==> config.mk <==
export PLATFORM = ihp-sg13g2
export DESIGN_NAME = muller_c_sched
export DESIGN_NICKNAME = d
export VERILOG_FILES = /design/src/rtl/muller_c_pkg.sv /design/src/rtl/muller_c_sync.sv /design/src/rtl/muller_c_sched.sv
export SDC_FILE = /design/constraint.sdc
export NUM_CORES = 1
export LEC_CHECK = 0
export BUFFER_PORTS_ARGS = -buffer_cell sg13g2_buf_2
export CORE_AREA = 18 18 81 84
export CTS_CLUSTER_DIAMETER = 60
export DETAILED_ROUTE_END_ITERATION = 8
export DIE_AREA = 0 0 99 102
export GPL_TIMING_DRIVEN = 0
export PLACE_DENSITY = 0.79
export SYNTH_ARGS = -nofsm -noshare
export SYNTH_HDL_FRONTEND = slang
export SYNTH_SLANG_ARGS = --single-unit
==> constraint.sdc <==
create_clock -name wb_clk_i -period 3.7 [get_ports wb_clk_i]
set_clock_uncertainty 0.15 [all_clocks]
set_input_delay 0.37 -clock wb_clk_i [delete_from_list [all_inputs] [get_ports wb_clk_i]]
set_output_delay 0.37 -clock wb_clk_i [all_outputs]
set_load 0.01 [all_outputs]
==> src/rtl/muller_c_pkg.sv <==
// Shared types and defaults for the Muller C-element scheduler.
package muller_c_pkg;

  // Controller states; FLUSH is the reset state.
  typedef enum logic [2:0] {
    ST_FLUSH,
    ST_IDLE,
    ST_DRIVE,
    ST_WAIT,
    ST_RESP
  } state_t;

  localparam int SYNC_STAGES_DEF    = 2;
  localparam int TIMEOUT_CYCLES_DEF = 15;

endpackage

==> src/rtl/muller_c_sync.sv <==
// Multi-flop synchronizer for the asynchronous C-element output.
module muller_c_sync
  import muller_c_pkg::*;
#(
  parameter int SYNC_STAGES = SYNC_STAGES_DEF
) (
  input  logic clk,
  input  logic rst,
  input  logic async_in,
  output logic sync_out
);

  logic [SYNC_STAGES-1:0] chain;

  // Shift the raw input through the flop chain; the chain clears on reset.
  always_ff @(posedge clk) begin
    if (rst) chain <= '0;
    else     chain <= {chain[SYNC_STAGES-2:0], async_in};
  end

  assign sync_out = chain[SYNC_STAGES-1];

endmodule

==> src/rtl/muller_c_sched.sv <==
// Round-robin scheduler sharing one Muller C-element between clocked requesters.
//
// Handshake: requester i transfers on a rising edge where req_valid[i] and
// req_ready[i] are both high. req_ready is only ever one-hot and only in IDLE;
// req_a/req_b are sampled on that transfer edge and nowhere else. rsp_valid is
// a one-cycle strobe with no back-pressure; rsp_id/rsp_c/rsp_timeout are valid
// while it is high.
module muller_c_sched
  import muller_c_pkg::*;
#(
  parameter int NUM_REQ        = 4,
  parameter int SYNC_STAGES    = SYNC_STAGES_DEF,
  parameter int TIMEOUT_CYCLES = TIMEOUT_CYCLES_DEF,
  parameter int CNT_W          = 4,
  parameter int ID_W           = 2
) (
  input  logic               wb_clk_i,
  input  logic               wb_rst_i,
  input  logic [NUM_REQ-1:0] req_valid,
  input  logic [NUM_REQ-1:0] req_a,
  input  logic [NUM_REQ-1:0] req_b,
  output logic [NUM_REQ-1:0] req_ready,
  output logic               rsp_valid,
  output logic [ID_W-1:0]    rsp_id,
  output logic               rsp_c,
  output logic               rsp_timeout,
  output logic               c_a,
  output logic               c_b,
  input  logic               c_y,
  output logic               busy
);

  state_t            state;
  logic [ID_W-1:0]   ptr;
  logic [ID_W-1:0]   op_id;
  logic [CNT_W-1:0]  cnt;
  logic [CNT_W-1:0]  cnt_inc;
  logic              sync_y;
  logic              grant_found;
  logic [ID_W-1:0]   grant_id;
  logic [ID_W-1:0]   ptr_next;
  logic [ID_W:0]     cand_sum;
  logic [ID_W-1:0]   cand;

  muller_c_sync #(
    .SYNC_STAGES(SYNC_STAGES)
  ) u_sync (
    .clk     (wb_clk_i),
    .rst     (wb_rst_i),
    .async_in(c_y),
    .sync_out(sync_y)
  );

  // Round-robin pick: first valid index at or after the pointer, wrapping; IDLE only.
  always_comb begin
    grant_found = 1'b0;
    grant_id    = '0;
    cand_sum    = '0;
    cand        = '0;
    if (state == ST_IDLE) begin
      for (int i = 0; i < NUM_REQ; i++) begin
        cand_sum = {1'b0, ptr} + (ID_W+1)'(i);
        if (cand_sum >= (ID_W+1)'(NUM_REQ)) cand_sum = cand_sum - (ID_W+1)'(NUM_REQ);
        cand = cand_sum[ID_W-1:0];
        if (!grant_found && req_valid[cand]) begin
          grant_found = 1'b1;
          grant_id    = cand;
        end
      end
    end
  end

  // One-hot grant derived from the pick.
  always_comb begin
    req_ready = '0;
    if (grant_found) req_ready[grant_id] = 1'b1;
  end

  assign ptr_next = (grant_id == ID_W'(NUM_REQ - 1)) ? '0 : grant_id + ID_W'(1);
  // Counter value including the current cycle, so a compare hits on the Nth cycle.
  assign cnt_inc  = cnt + CNT_W'(1);
  assign busy     = (state != ST_IDLE);

  // Controller: flush, arbitrate, drive the element, wait for settle/timeout, respond.
  always_ff @(posedge wb_clk_i) begin
    if (wb_rst_i) begin
      state       <= ST_FLUSH;
      c_a         <= 1'b0;
      c_b         <= 1'b0;
      rsp_valid   <= 1'b0;
      rsp_timeout <= 1'b0;
      rsp_c       <= 1'b0;
      rsp_id      <= '0;
      ptr         <= '0;
      op_id       <= '0;
      cnt         <= '0;
    end else begin
      rsp_valid <= 1'b0;
      case (state)
        ST_FLUSH: begin
          c_a <= 1'b0;
          c_b <= 1'b0;
          cnt <= cnt_inc;
          if (!sync_y || cnt_inc == CNT_W'(TIMEOUT_CYCLES)) begin
            state <= ST_IDLE;
            cnt   <= '0;
          end
        end
        ST_IDLE: begin
          if (grant_found) begin
            // Operands go straight into the drive flops so the element sees
            // them the cycle after transfer; c_a/c_b double as the latched a/b.
            c_a   <= req_a[grant_id];
            c_b   <= req_b[grant_id];
            op_id <= grant_id;
            ptr   <= ptr_next;
            state <= ST_DRIVE;
          end
        end
        ST_DRIVE: begin
          cnt   <= '0;
          state <= ST_WAIT;
        end
        ST_WAIT: begin
          cnt <= cnt_inc;
          if (c_a == c_b) begin
            if (sync_y == c_a) begin
              state       <= ST_RESP;
              rsp_valid   <= 1'b1;
              rsp_c       <= sync_y;
              rsp_timeout <= 1'b0;
              rsp_id      <= op_id;
            end else if (cnt_inc == CNT_W'(TIMEOUT_CYCLES)) begin
              state       <= ST_RESP;
              rsp_valid   <= 1'b1;
              rsp_c       <= sync_y;
              rsp_timeout <= 1'b1;
              rsp_id      <= op_id;
            end
          end else if (cnt_inc == CNT_W'(SYNC_STAGES)) begin
            // Hold case: element keeps its value; wait only for the synchronizer.
            state       <= ST_RESP;
            rsp_valid   <= 1'b1;
            rsp_c       <= sync_y;
            rsp_timeout <= 1'b0;
            rsp_id      <= op_id;
          end
        end
        ST_RESP: begin
          state <= ST_IDLE;
        end
        default: begin
          state <= ST_FLUSH;
        end
      endcase
    end
  end

endmodule

* Yosys cells after proc, flatten, opt, wreduce, memory -nomap -nowiden
Cells that the tools add are included.
Word-level totals: register bits 20, output and inout bits 12
Operators by class: muxes and demuxes 66, eq/ne operators 15, $lt $le $gt $ge 10, $add $sub $neg 9, reduce and logical (&&, ||, !) cells 18, bitwise logic cells 1
Operators by type and width (number):
- $mux 2 | 18
- $mux 1 | 29
- $mux 3 | 6
- $lt 2x3->1 const B | 5
- $pmux 3 s5 | 1
- $bmux 1 s2 | 6
- $pmux 4 s3 | 1
- $ge 3x3->1 const B | 3
- $mux 4 | 2
- $sub 2x1->2 const B | 4
- $add 2x2->3 const B | 2
- $eq 3x2->1 const B | 2
- $add 4x1->4 const B | 1
- $eq 4x2->1 const B | 1
- $eq 4x4->1 const B | 1
- $logic_and 1x1->1 | 4
- $logic_not 1->1 | 4
- $ne 2x2->1 const B | 2
- $ne 4x4->1 const B | 1
- $pmux 1 s2 | 2
- $reduce_and 2->1 | 2
- $reduce_and 4->1 | 1
- $reduce_bool 2->1 | 2
- $add 2x1->3 const B | 1
- other kinds (17) | 18

* Depth between registers and ports, before layout
Gate-level depths: netlist (run 1).
depth in word-level cells 24, gate-level depth with buffers 7, gate-level depth less buffers 6

* Hierarchy
Synthesis (run 1) repeated with hierarchy kept, for this count alone.
Unflattened totals: cell total of the unflattened synthesis 131, area total of the unflattened synthesis 2055.6 sq um
By module, submodules not included:
- muller_c_sched | cells an instance 126, area an instance 1932.3 sq um, sequential area each 881.8 sq um, times used 1
- muller_c_sync | cells an instance 5, area an instance 123.4 sq um, sequential area each 98.0 sq um, times used 1

* Least setup slack after synthesis (run 1)
No wires, ideal clock.
kind in2out, from in req_valid[0], to out req_ready[1], stages 5, path buffers 1, slack 2173 ps, arrival 1007 ps, path through mux2_1 a221oi_1 buf_1 and2_1 nor2b_1
On the way: longest elaborated chain between the ends 21, elaborated cells on any way between the ends 33, classes of those cells 2 x order compare; 24 x mux; 7 x reduce/logical
Ends and longest elaborated chain:
- start, declared | line muller_c_sched.sv:19 | input logic [NUM_REQ-1:0] req_valid,
- $bmux 1 s2 | line muller_c_sched.sv:65 | if (!grant_found && req_valid[cand]) begin
- $mux 1 (implied by the code) | line muller_c_sched.sv:65
- $mux 1 | line muller_c_sched.sv:65
- $mux 1 | line muller_c_sched.sv:60 | if (state == ST_IDLE) begin
- $logic_not 1->1 | line muller_c_sched.sv:65
- $logic_and 1x1->1 | line muller_c_sched.sv:65
- $mux 1 | line muller_c_sched.sv:65
- $mux 1 | line muller_c_sched.sv:60
- (+5 left out)
- $logic_and 1x1->1 | line muller_c_sched.sv:65
- $mux 2 | line muller_c_sched.sv:65
- $mux 2 | line muller_c_sched.sv:60
- $lt 2x3->1 (implied by the code) / $ge 2x1->1 (equally long branches) | line muller_c_sched.sv:76 | if (grant_found) req_ready[grant_id] = 1'b1;
- $logic_and 1x1->1 (implied by the code) | line muller_c_sched.sv:76
- $mux 1 (implied by the code) | line muller_c_sched.sv:76
- $demux 1 s2 | line muller_c_sched.sv:76
- $mux 4 (*) | line muller_c_sched.sv:76
- end, declared | line muller_c_sched.sv:22 | output logic [NUM_REQ-1:0] req_ready,
Mark *: on every way between the ends. The rest lies on a longest branch, timed or not. The select of a mux whose other input is x is not followed.

* Final worst setup path (run 1)
from reg ptr[1], to out req_ready[1]
On the way: longest elaborated chain between the ends 24, elaborated cells on any way between the ends 52, classes of those cells 7 x add/sub; 6 x order compare; 32 x mux; 7 x reduce/logical
Ends and longest elaborated chain:
- start, declared | line muller_c_sched.sv:34 | logic [ID_W-1:0] ptr;
- start signal, assigned | line muller_c_sched.sv:116 | ptr <= ptr_next;
- $ge 2x3->1 / $sub 2x1->2 (equally long branches) | line muller_c_sched.sv:63 | if (cand_sum >= (ID_W+1)'(NUM_REQ)) cand_sum = cand_sum - (ID_W+1)'(NUM_REQ);
- $mux 2 | line muller_c_sched.sv:63
- $mux 2 | line muller_c_sched.sv:60
- $bmux 1 s2 | line muller_c_sched.sv:65
- $mux 1 (implied by the code) | line muller_c_sched.sv:65
- $mux 1 | line muller_c_sched.sv:65
- $mux 1 | line muller_c_sched.sv:60
- $logic_not 1->1 | line muller_c_sched.sv:65
- (+8 left out)
- $logic_and 1x1->1 | line muller_c_sched.sv:65
- $mux 2 | line muller_c_sched.sv:65
- $mux 2 | line muller_c_sched.sv:60
- $lt 2x3->1 (implied by the code) / $ge 2x1->1 (equally long branches) | line muller_c_sched.sv:76
- $logic_and 1x1->1 (implied by the code) | line muller_c_sched.sv:76
- $mux 1 (implied by the code) | line muller_c_sched.sv:76
- $demux 1 s2 | line muller_c_sched.sv:76
- $mux 4 (*) | line muller_c_sched.sv:76
Marks and branches as above.

==> run metrics, run 1 <==
area leader, netlist=dfrbpq_1; GRT Util Overall=5.54%; Area Overhead vs Synth=21.5%; residual DRC count=0; outcome=finished clean; 1st-iter DRT viols=65; first-pass GRT wire length=6100 um; ANT nets after route=0; most common cell in the synthesized netlist=dfrbpq_1; Metal4 wire length=183 um; global placer's final weighted congestion=0.538; Fin. Hold Viols=0; worst slew pin tran=0.215 ns; Post-Syn Area=2040 sq um; # H-tree levels=2; initial antenna violation count=0; postcts setup bufs=0; hold buffers post-CTS=0; Mapped Cells=123; CP startpoint kind=flip-flop; vias in the first global route=987; TAP cells=0; Place WS=1.96 ns; Num CTS Buffers=5; Slew Limit Fails=0; crit path kind=flip-flop to output pin; vias per cell=5.53; ant diodes=0; Worst setup EP type=output pin; Leak=107 nW; Max-slew headroom=91.4%; CTS tree=built; largest net degree at the start of global routing=9; Longest Clk Path Bufs=2; pins over their fanout limit=0; I/O pins=27; PortBufs=25; CTS sink cnt=20; Synth top cells by count=dfrbpq_1, nor2_1, nor2b_1; share of layout cells above drive strength 1=22.2%; post-route cell area=2480 sq um; yosys warns=1; final setup margin=1.90 ns; sequential area share after synthesis=47.9%; Metal2 Routed Length=2020 um; RSZ-0062 raised after global routing=false; post-detail-place hpwl=2890 um; share of the synthesized area in the top cell type=47.9%; Fill cells=211; Top FF cell, synth=dfrbpq_1; final worst-path cycle share=48.5%; GRT overflow=0; final setup fails=0; Detailed Route WL=3530 um; CP arrival=1.28 ns; FP Rows=17; CTS root buf=buf_2; crit path max fanout=6; accumulated negative setup slack=0 ns; Pwr Density=181 nW/um^2; average size of a mapped cell=16.6 sq um; Peak VDD IR=1.35 mV; Die H=102 um; WL Metal3=1330 um; Top Layer Used=Metal4; placed inst area=2440 sq um; initial core utilization=51.0%; per-cell routed wire length=20.1 um; chip width=99 um; DIE AREA=10100 sq um; Hold/Removal Path Class=flip-flop to flip-flop; CTS clk-pin slew, worst paths=0.05 ns; fmax=0.557 GHz; router iterations before antenna repair=4; Worst-Skew Late Latency=0.18 ns; top post-synthesis cells by area=dfrbpq_1, nor2_1, mux2_1, nor2b_1, mux4_1; Post-CTS Resized=0; synthesis-stage register bit count=20; max_cap viols=0; fin nets=193; CORE AREA=4010 sq um; Via Count=974; Final min period=1.80 ns; Worst Path Required=3.18 ns; Synth cell types=31
[per-stage QoR]
step                util, %  std cells  hold WS, ns  total power [mW]
floorplan                 -        142       0.0964             0.365
global placement       60.1        167        0.100             0.382
detailed placement     60.8        171       0.0995             0.385
CTS                    61.9        176        0.115             0.453
global route           61.9        176        0.117             0.472
finish                 61.9        176        0.115             0.449
[critical path, cell delays in order, from the launching register on]
cell and delay (ns):
dfrbpq_1 0.24, mux2_1 0.18, a221oi_1 0.13, buf_1 0.19
and2_1 0.16, nor2b_1 0.11, buf_2 0.10
[path summary, 6_finish.rpt]
path | from | end | slack (ns) | cells past startpoint
max | ptr[1] | req_ready[1] | 1.90 | 6
min | u_sync.chain[0] | u_sync.chain[1] | 0.12 | 1
max reg2reg | cnt[0] | rsp_id[1] | 2.23 | 8
min reg2reg | u_sync.chain[0] | u_sync.chain[1] | 0.12 | 1
[layer usage]
layer,track usage [%],vias to the layer above
Metal5,0,-
Metal4,0,0
Metal3,7.13,24
Metal2,15.9,426
Metal1,-,524
[cell usage in the layout (no fill, tap or decap), types with 5 or more instances in the layout]
cell type / instances
mux2_1: 5
nor2b_1: 10
buf_2: 33
inv_1: 9
nand2_1: 6
tiehi: 20
nor3_1: 5
nor2_1: 13
a22oi_1: 5
dfrbpq_1: 20
and2_1: 6
buf_1: 5
a21oi_1: 8
[layout make-up]
class | instances | area (sq um) | share of cell area (%)
buffer | 5 | 58.1 | 2.34
clock buffer | 5 | 45.4 | 1.83
inverter | 10 | 59.9 | 2.41
multi-input combinational | 87 | 940 | 37.8
sequential | 20 | 980 | 39.4
tie | 20 | 145 | 5.84
timing repair buffer | 29 | 256 | 10.3
[logic make-up after synthesis]
kind of cell | count (synthesis) | share of synthesized area (%)
xor+xnor | 4 | 2.84
other cells | 1 | 0.355
mux | 7 | 8.16
flops | 20 | 47.9
simple gates | 58 | 25.7
compound gates | 18 | 9.22
buf+inv | 15 | 5.77
[sequential cells by signal, indices dropped and copies added (netlist names)]
name and cells:
ptr 2, rsp_c 1, op_id 2, c_a 1, c_b 1, rsp_timeout 1
rsp_id 2, state 3, u_sync.chain 2, rsp_valid 1, cnt 4
[report_power, final]
| group | internal (mW) | switching (mW) | total (mW) |
|---|---|---|---|
| sequential | 0.305 | 0.00595 | 0.311 |
| clock | 0.0268 | 0.0406 | 0.0675 |
| combinational | 0.0349 | 0.0360 | 0.0709 |
| total | 0.367 | 0.0825 | 0.449 |
No activity file was read; power rests on OpenSTA's default activity.
==> inputs of run 2 (changes only) <==
--- a/config.mk
+++ b/config.mk
@@ -5,13 +5,13 @@
 export SDC_FILE = /design/constraint.sdc
 export NUM_CORES = 1
 export LEC_CHECK = 0
+export ABC_AREA = 1
 export BUFFER_PORTS_ARGS = -buffer_cell sg13g2_buf_2
-export CORE_AREA = 18 18 81 84
+export CORE_UTILIZATION = 56
 export CTS_CLUSTER_DIAMETER = 60
 export DETAILED_ROUTE_END_ITERATION = 8
-export DIE_AREA = 0 0 99 102
 export GPL_TIMING_DRIVEN = 0
-export PLACE_DENSITY = 0.79
+export PLACE_DENSITY = 0.82
 export SYNTH_ARGS = -nofsm -noshare
 export SYNTH_HDL_FRONTEND = slang
 export SYNTH_SLANG_ARGS = --single-unit
==> constraint.sdc (replaced) <==
create_clock -name wb_clk_i -period 1.7 [get_ports wb_clk_i]
set_clock_uncertainty 0.15 [all_clocks]
set_input_delay 0.17 -clock wb_clk_i [delete_from_list [all_inputs] [get_ports wb_clk_i]]
set_output_delay 0.17 -clock wb_clk_i [all_outputs]
set_load 0.01 [all_outputs]
==> run 2 against run 1 <==
  * Synthesized cell count increased by 54%
  * Via count is 37% higher
  * Sequential power is 130% higher
  * Non-clock buffer count increased by 9
  * Wire length grew 29%
  * Hold slack worse by 0.052 ns
  * Critical path type unchanged
  * Critical endpoint is now req_ready[0]
  * Highest routed layer unchanged
==> run metrics, run 2 <==
Worst-Skew Late Latency=0.19 ns; initial antenna violation count=0; GRT overflow=0; mux cell area share after synthesis=0%; Max-slew headroom=90.5%; Mapped Cells=189; max_cap viols=0; Reg with most FFs=cnt; most common cell in the synthesized netlist=nand2_1; # H-tree levels=2; TAP cells=0; FP Rows=17; largest family of logic cells by synthesized area=simple AND/OR/NAND/NOR gates; fin nets=269; I/O pins=27; Longest Clk Path Bufs=2; ANT nets after route=0; Top FF cell, synth=dfrbpq_1; most frequent cells in the layout=buf_2, nand2_1, inv_1; top post-synthesis cells by area=dfrbpq_1, nand2_1, nand2_2, nor2_1, nand3_1; Detailed Route WL=4550 um; first-pass GRT wire length=7540 um; Via Count=1332; worst slew pin tran=0.239 ns; sequential area share after synthesis=39.7%; simple-gate share of the synthesized area=40.8%; per-cell routed wire length=18.0 um; vias in the first global route=1323; Synth top cells by count=nand2_1, nor2_1, inv_1; RSZ-0062 raised after global routing=true; Worst setup EP type=output pin; crit path max fanout=8; Leak=88.7 nW; pins over their fanout limit=0; Area Overhead vs Synth=22.7%; Die H=101 um; CTS tree=built; crit path kind=flip-flop to output pin; global placer's final weighted congestion=0.491; average size of a mapped cell=13.0 sq um; CP arrival=1.34 ns; fmax=0.603 GHz; residual DRC count=0; outcome=finished clean; share of layout cells above drive strength 1=28.2%; Pwr Density=441 nW/um^2; Worst Path Required=1.38 ns; max FFs per register=4; Hold/Removal Path Class=primary input to flip-flop; GRT Util Overall=6.44%; CTS root buf=buf_2; initial core utilization=58.4%; DIE AREA=10300 sq um; CP startpoint kind=flip-flop; largest net degree at the start of global routing=9; commonest non-fill, non-tap cell in the layout=buf_2; chip width=101 um; area leader, netlist=dfrbpq_1; accumulated negative setup slack=0 ns; final setup fails=0; Synth cell types=28; PortBufs=26; CTS sink cnt=20; final setup margin=0.0406 ns; Peak VDD IR=4.77 mV; Fin. Hold Viols=0; yosys warns=1; xor/xnor share of the synthesized area=1.18%; share of the synthesized area in the top cell type=39.7%; router iterations before antenna repair=4; Slew Limit Fails=0; Metal2 Routed Length=2630 um; Metal4 wire length=198 um; Post-Syn Area=2470 sq um; 1st-iter DRT viols=70; vias per cell=5.29; CORE AREA=4230 sq um; post-detail-place hpwl=3680 um; synthesis-stage register bit count=20; biggest regs=cnt (4), state (3); Num CTS Buffers=5; ant diodes=0; final worst-path cycle share=97.6%; Place WS=-0.105 ns; Final min period=1.66 ns; WL Metal3=1710 um; CTS clk-pin slew, worst paths=0.06 ns; post-synthesis compound-gate area fraction=9.05%
run 2: cell count changes after synthesis, sizes merged, moves of 5 or more:
cell,delta
nand3,+15
mux2,-5
a21oi,+5
nor2,+12
inv,+14
nand2,+43
and2,-5
run 2: timing repair:
action,4_1_cts,5_1_grt
hold buffers,1,0
endpoints found under the hold margin,1,0
endpoints found under the setup margin,6,6
setup buffers,4,6
gates resized for setup,5,10
pin swaps,1,6
run 2: final cells by class:
type	instances	area [sq um]
Fill cell	218	1200
Tie cell	20	145
Buffer	3	29.0
Timing Repair Buffer	40	386
Sequential cell	20	982
Clock buffer	5	45.4
Inverter	24	147
Multi-Input combinational cell	140	1290
run 2: cells by family after synthesis:
logic type / count (synthesis)
buffers and inverters: 28
other: 1
XOR/XNOR: 2
AND/OR/NAND/NOR: 115
flip-flops: 20
AO/OA/AOI/OAI: 23
run 2: where the power goes:
group | total, mW | switching (mW) | internal [mW]
logic | 0.462 | 0.263 | 0.199
clock network | 0.149 | 0.0908 | 0.0583
registers | 0.722 | 0.0304 | 0.692
total | 1.33 | 0.384 | 0.949
run 2: layer usage:
layer   up-vias  global-route usage (%)  part of all wire [%]
Metal5        -                       0                     0
Metal4        0                       0                   4.4
Metal3       49                    8.88                    38
Metal2      561                    18.2                    58
Metal1      722                       -                     -
run 2: worst paths after layout:
check	cells past startpoint	slack, ns	from	endpoint
hold / removal	3	0.06	wb_rst_i	cnt[2]
hold reg to reg	1	0.12	u_sync.chain[0]	u_sync.chain[1]
setup / recovery	13	0.04	ptr[0]	req_ready[0]
setup reg to reg	17	0.07	ptr[0]	c_a
run 2: worst max-delay path, stage by stage, from the launching register on:
cell and delay, ns:
dfrbpq_2 0.23, buf_16 0.09, inv_8 0.03, nand2_2 0.03, nand2_2 0.06, nor2_2 0.11
nand4_1 0.13, nand2_1 0.07, nor2_2 0.05, inv_2 0.05, nand2_2 0.10, nand2_2 0.07
nor2_2 0.03, buf_2 0.09
run 2: stage by stage:
| step | total power [mW] | hold WS, ns | util (%) | std cells | instance area (sq um) |
|---|---|---|---|---|---|
| finish | 1.33 | 0.0627 | 71.6 | 252 | 3020 |
| global route | 1.41 | 0.0413 | 71.6 | 252 | 3020 |
| CTS | 1.31 | 0.0499 | 70.4 | 247 | 2970 |
| detailed placement | 1.14 | 0.101 | 67.7 | 237 | 2860 |
| global placement | 1.11 | 0.100 | 67.2 | 234 | 2840 |
| floorplan | 1.03 | 0.0964 | - | 208 | 2600 |
